## config.mk

```make
export PLATFORM = asap7
export DESIGN_NAME = exec_sequencer_flat
export DESIGN_NICKNAME = d
export VERILOG_FILES = /design/src/rtl/exec_ctrl_pkg.sv /design/src/rtl/exec_sequencer_if.sv /design/src/rtl/exec_op_classify.sv /design/src/rtl/exec_sequencer.sv /design/src/flat_wrapper.sv
export SDC_FILE = /design/constraint.sdc
export NUM_CORES = 1
export LEC_CHECK = 0
export BUFFER_PORTS_ARGS = -buffer_cell BUFx2_ASAP7_75t_R
export CORE_UTILIZATION = 49
export CORNER = BC
export DETAILED_ROUTE_END_ITERATION = 12
export PLACE_DENSITY_LB_ADDON = 0.1
export SETUP_SLACK_MARGIN = 50.0
export SYNTH_ARGS = -nofsm -noshare
export SYNTH_HDL_FRONTEND = slang
export SYNTH_SLANG_ARGS = --single-unit
export TNS_END_PERCENT = 50
```

## constraint.sdc

```tcl
# times in ps, capacitances in fF
create_clock -name clk -period 370 [get_ports clk]
set_input_delay 74 -clock clk [delete_from_list [all_inputs] [get_ports clk]]
set_output_delay 74 -clock clk [all_outputs]
set_load 0.5 [all_outputs]
```

## src/rtl/exec_ctrl_pkg.sv

```systemverilog
`default_nettype none
// +--------------------------------------------------------------------+
// | exec_ctrl_pkg : shared types and opcode constants for the          |
// |                 execute-stage sequencer. Rev 1.0                   |
// +--------------------------------------------------------------------+
package exec_ctrl_pkg;

  typedef enum logic [2:0] {
    ST_IDLE      = 3'd0,
    ST_WAIT_OPND = 3'd1,
    ST_EXEC      = 3'd2,
    ST_MULTI     = 3'd3,
    ST_HOLD      = 3'd4,
    ST_HALT      = 3'd5
  } state_e;

  typedef enum logic [1:0] {
    CLS_SINGLE = 2'd0,
    CLS_MUL    = 2'd1,
    CLS_HALT   = 2'd2
  } op_class_e;

  localparam int unsigned MUL_LAT_DEFAULT = 4;
  localparam int unsigned CNT_W           = 4;

  localparam logic [7:0] OPC_RET     = 8'hC3;
  localparam logic [7:0] OPC_RETF    = 8'hCB;
  localparam logic [7:0] OPC_IRET    = 8'hCF;
  localparam logic [7:0] OPC_GRP3    = 8'hF7;
  localparam logic [7:0] OPC_IMUL_IB = 8'h6B;
  localparam logic [7:0] OPC_IMUL_IZ = 8'h69;
  localparam logic [7:0] OPC_IMUL_2B = 8'hAF;

  localparam logic [2:0] EXT_MUL  = 3'b100;
  localparam logic [2:0] EXT_IMUL = 3'b101;

endpackage
`default_nettype wire

```

## src/rtl/exec_sequencer_if.sv

```systemverilog
`default_nettype none
// +--------------------------------------------------------------------+
// | exec_sequencer_if : register-read / execute / writeback handshake  |
// |                     bundle for exec_sequencer. Rev 1.0             |
// +--------------------------------------------------------------------+
interface exec_sequencer_if;

  logic        inValidIn;
  logic        inReadyOut;
  logic [0:7]  opcodeIn;
  logic [0:31] opcodeLengthIn;
  logic [0:31] hasExtendedOpcodeIn;
  logic [0:2]  extendedOpcodeIn;
  logic        operand1ValValidIn;
  logic        operand2ValValidIn;
  logic        flushIn;
  logic        outReadyIn;
  logic        latchEnOut;
  logic        canExecuteOut;
  logic        outValidOut;
  logic        busyOut;
  logic        haltOut;
  logic [0:2]  stateOut;
  logic [0:31] retiredCountOut;

  modport master (
    output inValidIn, opcodeIn, opcodeLengthIn, hasExtendedOpcodeIn,
           extendedOpcodeIn, operand1ValValidIn, operand2ValValidIn,
           flushIn, outReadyIn,
    input  inReadyOut, latchEnOut, canExecuteOut, outValidOut, busyOut,
           haltOut, stateOut, retiredCountOut
  );

  modport slave (
    input  inValidIn, opcodeIn, opcodeLengthIn, hasExtendedOpcodeIn,
           extendedOpcodeIn, operand1ValValidIn, operand2ValValidIn,
           flushIn, outReadyIn,
    output inReadyOut, latchEnOut, canExecuteOut, outValidOut, busyOut,
           haltOut, stateOut, retiredCountOut
  );

endinterface
`default_nettype wire

```

## src/rtl/exec_op_classify.sv

```systemverilog
`default_nettype none
// +--------------------------------------------------------------------+
// | exec_op_classify : combinational opcode classifier (halt / multi-  |
// |                    cycle multiply / single-cycle). Rev 1.0         |
// +--------------------------------------------------------------------+
module exec_op_classify
  import exec_ctrl_pkg::*;
(
  input  logic [0:7]  i_opcode,
  input  logic [0:31] i_opcode_len,
  input  logic [0:31] i_has_ext,
  input  logic [0:2]  i_ext,
  output op_class_e   o_class
);

  logic w_len1;
  logic w_len2;
  logic w_is_halt;
  logic w_is_grp3_mul;
  logic w_is_mul;

  assign w_len1 = (i_opcode_len == 32'd1);
  assign w_len2 = (i_opcode_len == 32'd2);

  assign w_is_halt = w_len1 && ((i_opcode == OPC_RET) ||
                                (i_opcode == OPC_RETF) ||
                                (i_opcode == OPC_IRET));

  // Group-3 F7 is only a multiply when its ModRM extension selects MUL/IMUL
  assign w_is_grp3_mul = (i_opcode == OPC_GRP3) && (i_has_ext != 32'd0) &&
                         ((i_ext == EXT_MUL) || (i_ext == EXT_IMUL));

  assign w_is_mul = (w_len1 && (w_is_grp3_mul ||
                                (i_opcode == OPC_IMUL_IB) ||
                                (i_opcode == OPC_IMUL_IZ))) ||
                    (w_len2 && (i_opcode == OPC_IMUL_2B));

  always_comb begin
    o_class = CLS_SINGLE;
    if (w_is_halt) begin
      o_class = CLS_HALT;
    end else if (w_is_mul) begin
      o_class = CLS_MUL;
    end
  end

endmodule
`default_nettype wire

```

## src/rtl/exec_sequencer.sv

```systemverilog
`default_nettype none
// +--------------------------------------------------------------------+
// | exec_sequencer : issue/execute/writeback control FSM with operand  |
// |                  wait, multi-cycle multiply and sticky halt. Rev 1.0|
// +--------------------------------------------------------------------+
module exec_sequencer
  import exec_ctrl_pkg::*;
#(
  parameter int unsigned MUL_LAT = MUL_LAT_DEFAULT
) (
  input  logic             clk,
  input  logic             reset,
  exec_sequencer_if.slave  bus
);

  localparam logic [2:0] S_IDLE  = ST_IDLE;
  localparam logic [2:0] S_WAIT  = ST_WAIT_OPND;
  localparam logic [2:0] S_EXEC  = ST_EXEC;
  localparam logic [2:0] S_MULTI = ST_MULTI;
  localparam logic [2:0] S_HOLD  = ST_HOLD;
  localparam logic [2:0] S_HALT  = ST_HALT;

  localparam logic [CNT_W-1:0] LAT_LOAD = CNT_W'(MUL_LAT - 1);

  logic [2:0]       r_state;
  logic [CNT_W-1:0] r_cnt;
  logic             r_is_mul;
  logic [31:0]      r_retired;

  logic [2:0]       w_next;
  op_class_e        w_cls;
  logic             w_live;
  logic             w_ready;
  logic             w_accept;
  logic             w_ops_ok;
  logic             w_active;
  logic             w_result;
  logic             w_retire;

  exec_op_classify u_classify (
    .i_opcode     (bus.opcodeIn),
    .i_opcode_len (bus.opcodeLengthIn),
    .i_has_ext    (bus.hasExtendedOpcodeIn),
    .i_ext        (bus.extendedOpcodeIn),
    .o_class      (w_cls)
  );

  // Outputs present IDLE values while reset is held, whatever the state
  assign w_live   = !reset;
  assign w_ready  = w_live && (r_state == S_IDLE) && !bus.flushIn;
  assign w_accept = w_ready && bus.inValidIn;
  assign w_ops_ok = bus.operand1ValValidIn && bus.operand2ValValidIn;
  assign w_active = w_live && !bus.flushIn &&
                    ((r_state == S_EXEC) || (r_state == S_MULTI) || (r_state == S_HOLD));
  assign w_result = w_active && ((r_state != S_MULTI) || (r_cnt == '0));
  assign w_retire = w_result && bus.outReadyIn;

  assign bus.inReadyOut      = w_ready;
  assign bus.latchEnOut      = w_accept;
  assign bus.canExecuteOut   = w_active;
  assign bus.outValidOut     = w_result;
  assign bus.busyOut         = w_live && (r_state != S_IDLE);
  assign bus.haltOut         = w_live && (r_state == S_HALT);
  assign bus.stateOut        = w_live ? r_state : S_IDLE;
  assign bus.retiredCountOut = r_retired;

  always_comb begin
    w_next = r_state;
    case (r_state)
      S_IDLE: begin
        if (w_accept) begin
          if (w_cls == CLS_HALT) begin
            w_next = S_HALT;
          end else if (!w_ops_ok) begin
            w_next = S_WAIT;
          end else if (w_cls == CLS_MUL) begin
            w_next = S_MULTI;
          end else begin
            w_next = S_EXEC;
          end
        end
      end
      S_WAIT: begin
        if (w_ops_ok) begin
          w_next = r_is_mul ? S_MULTI : S_EXEC;
        end
      end
      S_EXEC:  w_next = bus.outReadyIn ? S_IDLE : S_HOLD;
      S_MULTI: begin
        if (r_cnt == '0) begin
          w_next = bus.outReadyIn ? S_IDLE : S_HOLD;
        end
      end
      S_HOLD: begin
        if (bus.outReadyIn) begin
          w_next = S_IDLE;
        end
      end
      S_HALT:  w_next = S_HALT;
      default: w_next = S_IDLE;
    endcase
    // A redirect overrides everything except a halted core
    if (bus.flushIn && (r_state != S_HALT)) begin
      w_next = S_IDLE;
    end
  end

  always_ff @(posedge clk) begin
    if (reset) begin
      r_state   <= S_IDLE;
      r_cnt     <= '0;
      r_is_mul  <= 1'b0;
      r_retired <= '0;
    end else begin
      r_state <= w_next;
      if (w_next == S_MULTI) begin
        r_cnt <= (r_state == S_MULTI) ? (r_cnt - 1'b1) : LAT_LOAD;
      end else begin
        r_cnt <= '0;
      end
      if (w_accept) begin
        r_is_mul <= (w_cls == CLS_MUL);
      end else if (w_next == S_IDLE) begin
        r_is_mul <= 1'b0;
      end
      if (w_retire) begin
        r_retired <= r_retired + 32'd1;
      end
    end
  end

endmodule
`default_nettype wire

```

## src/flat_wrapper.sv

```systemverilog
// flat-port wrapper written by rule: the top's interface ports become plain ports
module exec_sequencer_flat import exec_ctrl_pkg::*;
#(
  parameter int unsigned MUL_LAT = MUL_LAT_DEFAULT
)
  (clk, reset, bus_inValidIn, bus_opcodeIn, bus_opcodeLengthIn, bus_hasExtendedOpcodeIn, bus_extendedOpcodeIn, bus_operand1ValValidIn, bus_operand2ValValidIn, bus_flushIn, bus_outReadyIn, bus_inReadyOut, bus_latchEnOut, bus_canExecuteOut, bus_outValidOut, bus_busyOut, bus_haltOut, bus_stateOut, bus_retiredCountOut);
  exec_sequencer_if bus_i ();
  input  logic clk;
  input  logic reset;
  input wire logic [$bits(bus_i.inValidIn)-1:0] bus_inValidIn;
  input wire logic [$bits(bus_i.opcodeIn)-1:0] bus_opcodeIn;
  input wire logic [$bits(bus_i.opcodeLengthIn)-1:0] bus_opcodeLengthIn;
  input wire logic [$bits(bus_i.hasExtendedOpcodeIn)-1:0] bus_hasExtendedOpcodeIn;
  input wire logic [$bits(bus_i.extendedOpcodeIn)-1:0] bus_extendedOpcodeIn;
  input wire logic [$bits(bus_i.operand1ValValidIn)-1:0] bus_operand1ValValidIn;
  input wire logic [$bits(bus_i.operand2ValValidIn)-1:0] bus_operand2ValValidIn;
  input wire logic [$bits(bus_i.flushIn)-1:0] bus_flushIn;
  input wire logic [$bits(bus_i.outReadyIn)-1:0] bus_outReadyIn;
  output wire logic [$bits(bus_i.inReadyOut)-1:0] bus_inReadyOut;
  output wire logic [$bits(bus_i.latchEnOut)-1:0] bus_latchEnOut;
  output wire logic [$bits(bus_i.canExecuteOut)-1:0] bus_canExecuteOut;
  output wire logic [$bits(bus_i.outValidOut)-1:0] bus_outValidOut;
  output wire logic [$bits(bus_i.busyOut)-1:0] bus_busyOut;
  output wire logic [$bits(bus_i.haltOut)-1:0] bus_haltOut;
  output wire logic [$bits(bus_i.stateOut)-1:0] bus_stateOut;
  output wire logic [$bits(bus_i.retiredCountOut)-1:0] bus_retiredCountOut;
  assign bus_i.inValidIn = bus_inValidIn;
  assign bus_i.opcodeIn = bus_opcodeIn;
  assign bus_i.opcodeLengthIn = bus_opcodeLengthIn;
  assign bus_i.hasExtendedOpcodeIn = bus_hasExtendedOpcodeIn;
  assign bus_i.extendedOpcodeIn = bus_extendedOpcodeIn;
  assign bus_i.operand1ValValidIn = bus_operand1ValValidIn;
  assign bus_i.operand2ValValidIn = bus_operand2ValValidIn;
  assign bus_i.flushIn = bus_flushIn;
  assign bus_i.outReadyIn = bus_outReadyIn;
  assign bus_inReadyOut = bus_i.inReadyOut;
  assign bus_latchEnOut = bus_i.latchEnOut;
  assign bus_canExecuteOut = bus_i.canExecuteOut;
  assign bus_outValidOut = bus_i.outValidOut;
  assign bus_busyOut = bus_i.busyOut;
  assign bus_haltOut = bus_i.haltOut;
  assign bus_stateOut = bus_i.stateOut;
  assign bus_retiredCountOut = bus_i.retiredCountOut;
  exec_sequencer #(.MUL_LAT(MUL_LAT)) u_core (.clk(clk), .reset(reset), .bus(bus_i));
endmodule
```

# == Yosys cells after proc, flatten, opt, wreduce, memory -nomap -nowiden ==
# Index checks and enable logic that the tools add are counted.
# op_classes
n_reduce_logical,35
n_eq_ne,21
n_bitwise,2
addsub,2
mux,17
# ops
op,count
== test 8 bit (second input constant),5
adder 32 x 1 -> 32 bit (second input constant),1
== test 32 x 1 -> 1 bit (second input constant),1
== test 32 x 2 -> 1 bit (second input constant),1
nonzero test 32 bit,1
two-way mux 3 bit,9
one-hot mux 3 bit (6 select lines),1
== test 8 x 7 -> 1 bit (second input constant),2
logical AND 1 bit,16
== test 3 bit (second input constant),4
== test 3 x 2 -> 1 bit (second input constant),3
logical OR 1 bit,9
zero test 3 bit,2
two-way mux 1 bit,5
zero test 4 bit,1
two-way mux 2 bit,2
subtractor 4 x 1 -> 4 bit (second input constant),1
== test 3 x 1 -> 1 bit (second input constant),1
inequality test 3 x 2 -> 1 bit (second input constant),1
inequality test 3 bit (second input constant),1
nonzero test 3 bit,1
OR reduction 3 bit,1
== test 2 x 1 -> 1 bit (second input constant),1
== test 2 bit (second input constant),1
other kinds (4),6
# totals
input_bits,82
ff_bits,40
elab_cells,82
output_inout_bits,41

# == Logic depth before layout (Yosys ltp) ==
# logic_depth
depth_word,19
ltp_mapped,10
depth_no_buf,7

# == By module ==
# Synthesis repeated with hierarchy kept, for this count alone.
# unflattened
cells_unflattened,309
area_unflattened_um2,36.931
# modules_own_cells
module,cells_per_inst,seq_area_each_um2,area_per_inst_um2,instances
exec_sequencer,268,11.664,33.024,1
exec_op_classify,41,0.000,3.907,1

# == Worst setup path before layout ==
# OpenSTA, ideal clock, no wires.
# synth_timing
path_type,reg2reg
startpoint,register u_core.r_retired[9] (netlist: u_core.bus.retiredCountOut[22])
endpoint,register u_core.r_retired[24] (netlist: u_core.bus.retiredCountOut[7])
slack_ps,94.5
setup_ps,15.2
path_stages_with_launch,10
period_less_slack_ps,275.5
n_path_buf,2
t_required_ps,354.8
t_arrival_ps,260.3
cell_sequence,DFFHQNx1 OR3x2 OR5x1 OR5x1 OR2x2 BUFx6f OR3x1 BUFx6f OAI21x1 AND3x2
# synth_between
elab_chain_cells,1
# synth_lines
item,line_no,rtl
from (decl),exec_sequencer.sv:28,logic [31:0] r_retired;
from (signal assigned),exec_sequencer.sv:127,r_retired <= r_retired + 32'd1;
adder 32 x 1 -> 32 bit,exec_sequencer.sv:127,
# No other way between the ends.
# A chain may end at the register's enable or synchronous reset.

# == Final worst setup path ==
# layout_timing
startpoint,register u_core.r_retired[9] (netlist: u_core.bus.retiredCountOut[22])
endpoint,register u_core.r_retired[31] (netlist: u_core.bus.retiredCountOut[0])
# Same word-level chain as after synthesis.

==> out/results.tsv <==
metric	value	unit
p_comb_frac	0.097	
min_period	296.5	ps
layout-drive-gt1-share	0.4482	
start_kind	flip-flop	
p_seq_frac	0.497	
dp_hpwl	635.6	um
final.setup.tns	0	ps
r2r_cells	7	
cts_setup_buffers	0	
fp-row-count	31	
r2r-start	u_core.bus.retiredCountOut[22]	
place.gp.congestion	0.5102	
dr.pass1.iters	3	
worstSetupEndpointType	flip-flop	
io_pins	123	
dp.cells	469	
crit_path_max_incr_delay	50	ps
p_per_area	7135	mW/mm^2
slowest_stage	DFFHQNx1	
drt-wirelength-per-cell	1.581	um
max_slew_margin	0.5679	
cts_max_level	2	
intPower	0.2549	mW
synth_top_area_cell	DFFHQNx1	
grt_pass1_wl	1214	um
synth_area_leaders	DFFHQNx1 33%, XNOR2x2 6.8%, OR3x1 6.7%	
reg2reg_slack	73	ps
status	completed	
initial_core_util	0.4990	
num_vias	3072	
cp_num_buf_inv	0	
grt_pass1_vias	3154	
final.setup_skew	4.105	ps
cp.arrival	328	ps
cts_buffers	5	
slew_viol_final	0	
cpMostUsedCell	OR5x1	
min_period_over_period	0.8014	
ant_nets	0	
drt_iter0_drc	47	
grt_max_degree	30	
syn_nets	381	
core-area	70.51	um^2
min_path_type	reg -> reg	
crit_end	u_core.bus.retiredCountOut[0]	
worstSetupStartpoint	u_core.bus.retiredCountOut[22]	
antenna_cells	0	
max-clock-path-buffers	2	
area_growth	30.25	%
max-cap-violations	0	
syn_inst	299	
drc	0	
yosysTopAreaCellShare	0.3315	
worst-path-stages	7	
ys_seq_area_frac	0.3315	
holdBufCountCts	0	
yosys_register_bits	40	
gr-total-overflow	0	
synth_area	35.18	um^2
hold_viol	0	
swShare	0.2203	
cellLeakagePower	28.95	nW
syn_area_per_cell	0.1177	um^2
fmax	3.372	GHz
viasPerCell	6.440	
r2r-end	u_core.bus.retiredCountOut[0]	
grt_use_total	0.08284	
synth_cell_type_count	26	
pwr-share-clk	0.407	
cts_tree	built	
ys_warn_count	1	
crit_fanout	9	
path_cells	OR3x2, OR5x1, OR5x1, OR2x2, OR3x1, OAI21x1, AND3x2	
finalSetupViolCount	0	
cts_sinks	40	
design.die.area	109.7	um^2
final_nets	496	
p_switching	0.07203	mW
rsz0062_at_grt	false	
root_buffer	BUFx2	
fill_cells	435	
cts_resized	0	
clk_latency	41	ps
die_h	10.47	um
crit_family	simple AND/OR/NAND/NOR gates	
worst_ep_required_time	402	ps
numPortBuffers	121	
finalWirelength	754	um
final_cells	477	
critPathKind	reg -> reg	
worstMarginPinSlew	138.3	ps
path_clk_slew	31	ps
die_x	10.47	um
vdd_ir_drop_max	3.069	mV
==> cells by family (layout without fill, tap and decap cells) <==
group                     Yosys count  after routing  synth area share
AOI/OAI and AO/OA                  28             28           0.09159
and+or+nand+nor                   148            148            0.3966
xor gates and xnor gates           18             18           0.08330
DFF                                40             40            0.3315
buffers and inverters              65            181           0.09697
==> per-stage QoR <==
| step | utilization | hold slack (ps) | area, um^2 | worst slack (ps) | power (mW) |
|---|---|---|---|---|---|
| final | 0.6499 | 47.78 | 45.82 | 73.48 | 0.3270 |
| after global routing | 0.6499 | 50.62 | 45.82 | 67.42 | 0.3333 |
| after CTS | 0.6499 | 48.10 | 45.82 | 74.98 | 0.3275 |
| after detailed placement | 0.6342 | 49.48 | 44.72 | 53.79 | 0.2006 |
| after global placement | 0.6342 | 48.20 | 44.72 | 56.00 | 0.2003 |
| after floorplan | - | 46.74 | 35.18 | 94.48 | 0.1800 |
==> synthesized netlist by cell type <==
master    count
OR2x2         9
NAND2x1       8
AOI21x1       4
DFFHQNx1     40
OR3x1        27
AND5x1        1
AND2x2       19
AO21x1        3
OR3x2         1
AND4x1       11
OA21x2        5
AO221x1       2
OR5x1        15
BUFx6f        2
BUFx3         1
AOI211x1      1
OAI21x1       9
XNOR2x1       3
BUFx2        11
OR4x1        22
AND3x1       18
NOR2x1       14
OA211x2       4
XNOR2x2      15
INVx1        51
AND3x2        3
==> routing by layer <==
metal  GRT usage  wire length [um]
M7             0                 0
M6             0                 0
M5       0.05736                94
M4       0.02866                54
M3        0.1704               355
M2        0.1501               249
==> cell type report <==
class                   count  area (um^2)  area share
well taps                  62        1.808     0.03945
repair buffers            122        8.908      0.1944
flip-flops and latches     40        11.66      0.2545
multi-input cells         194        20.11      0.4388
clock inverters             1      0.07290    0.001591
clock buffers               7        1.035     0.02259
inverters                  51        2.231     0.04868
==> power by group through the flow <==
stage | sequential (mW) | combinational [mW] | clock (mW)
6_report | 0.162 | 0.0317 | 0.133
5_1_grt | 0.162 | 0.0332 | 0.138
4_1_cts | 0.162 | 0.0317 | 0.133
3_5_place_dp | 0.169 | 0.0316 | 0
3_3_place_gp | 0.169 | 0.0314 | 0
2_1_floorplan | 0.169 | 0.0114 | 0
==> worst register-to-register path, delay by kind of cell (launching register included) <==
family	cells	stage delay, ps
AND/OR/NAND/NOR	6	220
flip-flops	1	50
AO/OA/AOI/OAI	1	17
==> placed cells by master, fill, tap and decap left out, types with 9 or more instances in the layout <==
master and count:
BUFx2 126, INVx1 51, DFFHQNx1 40, OR3x1 27, OR4x1 22, AND2x2 19
AND3x1 18, XNOR2x2 15, OR5x1 15, NOR2x1 14, AND4x1 11, OR2x2 9
OAI21x1 9
==> how the worst min path moves through the flow <==
stage | to | cells past startpoint | from
2_1_floorplan | u_core.bus.retiredCountOut[0] | 2 | u_core.bus.retiredCountOut[0]
3_3_place_gp | u_core.bus.retiredCountOut[0] | 2 | u_core.bus.retiredCountOut[0]
3_5_place_dp | u_core.bus.retiredCountOut[0] | 2 | u_core.bus.retiredCountOut[0]
4_1_cts | u_core.bus.retiredCountOut[30] | 2 | u_core.bus.retiredCountOut[31]
5_1_grt | u_core.bus.retiredCountOut[30] | 2 | u_core.bus.retiredCountOut[31]
6_report | u_core.bus.retiredCountOut[30] | 2 | u_core.bus.retiredCountOut[31]
==> state kept, by name, summed over array words and instances, names as in the netlist <==
register                    cells
u_core.bus.retiredCountOut     32
u_core.r_state                  3
u_core.r_cnt                    4
u_core.r_is_mul                 1
Note: power is estimated with default switching activity, not from simulation.
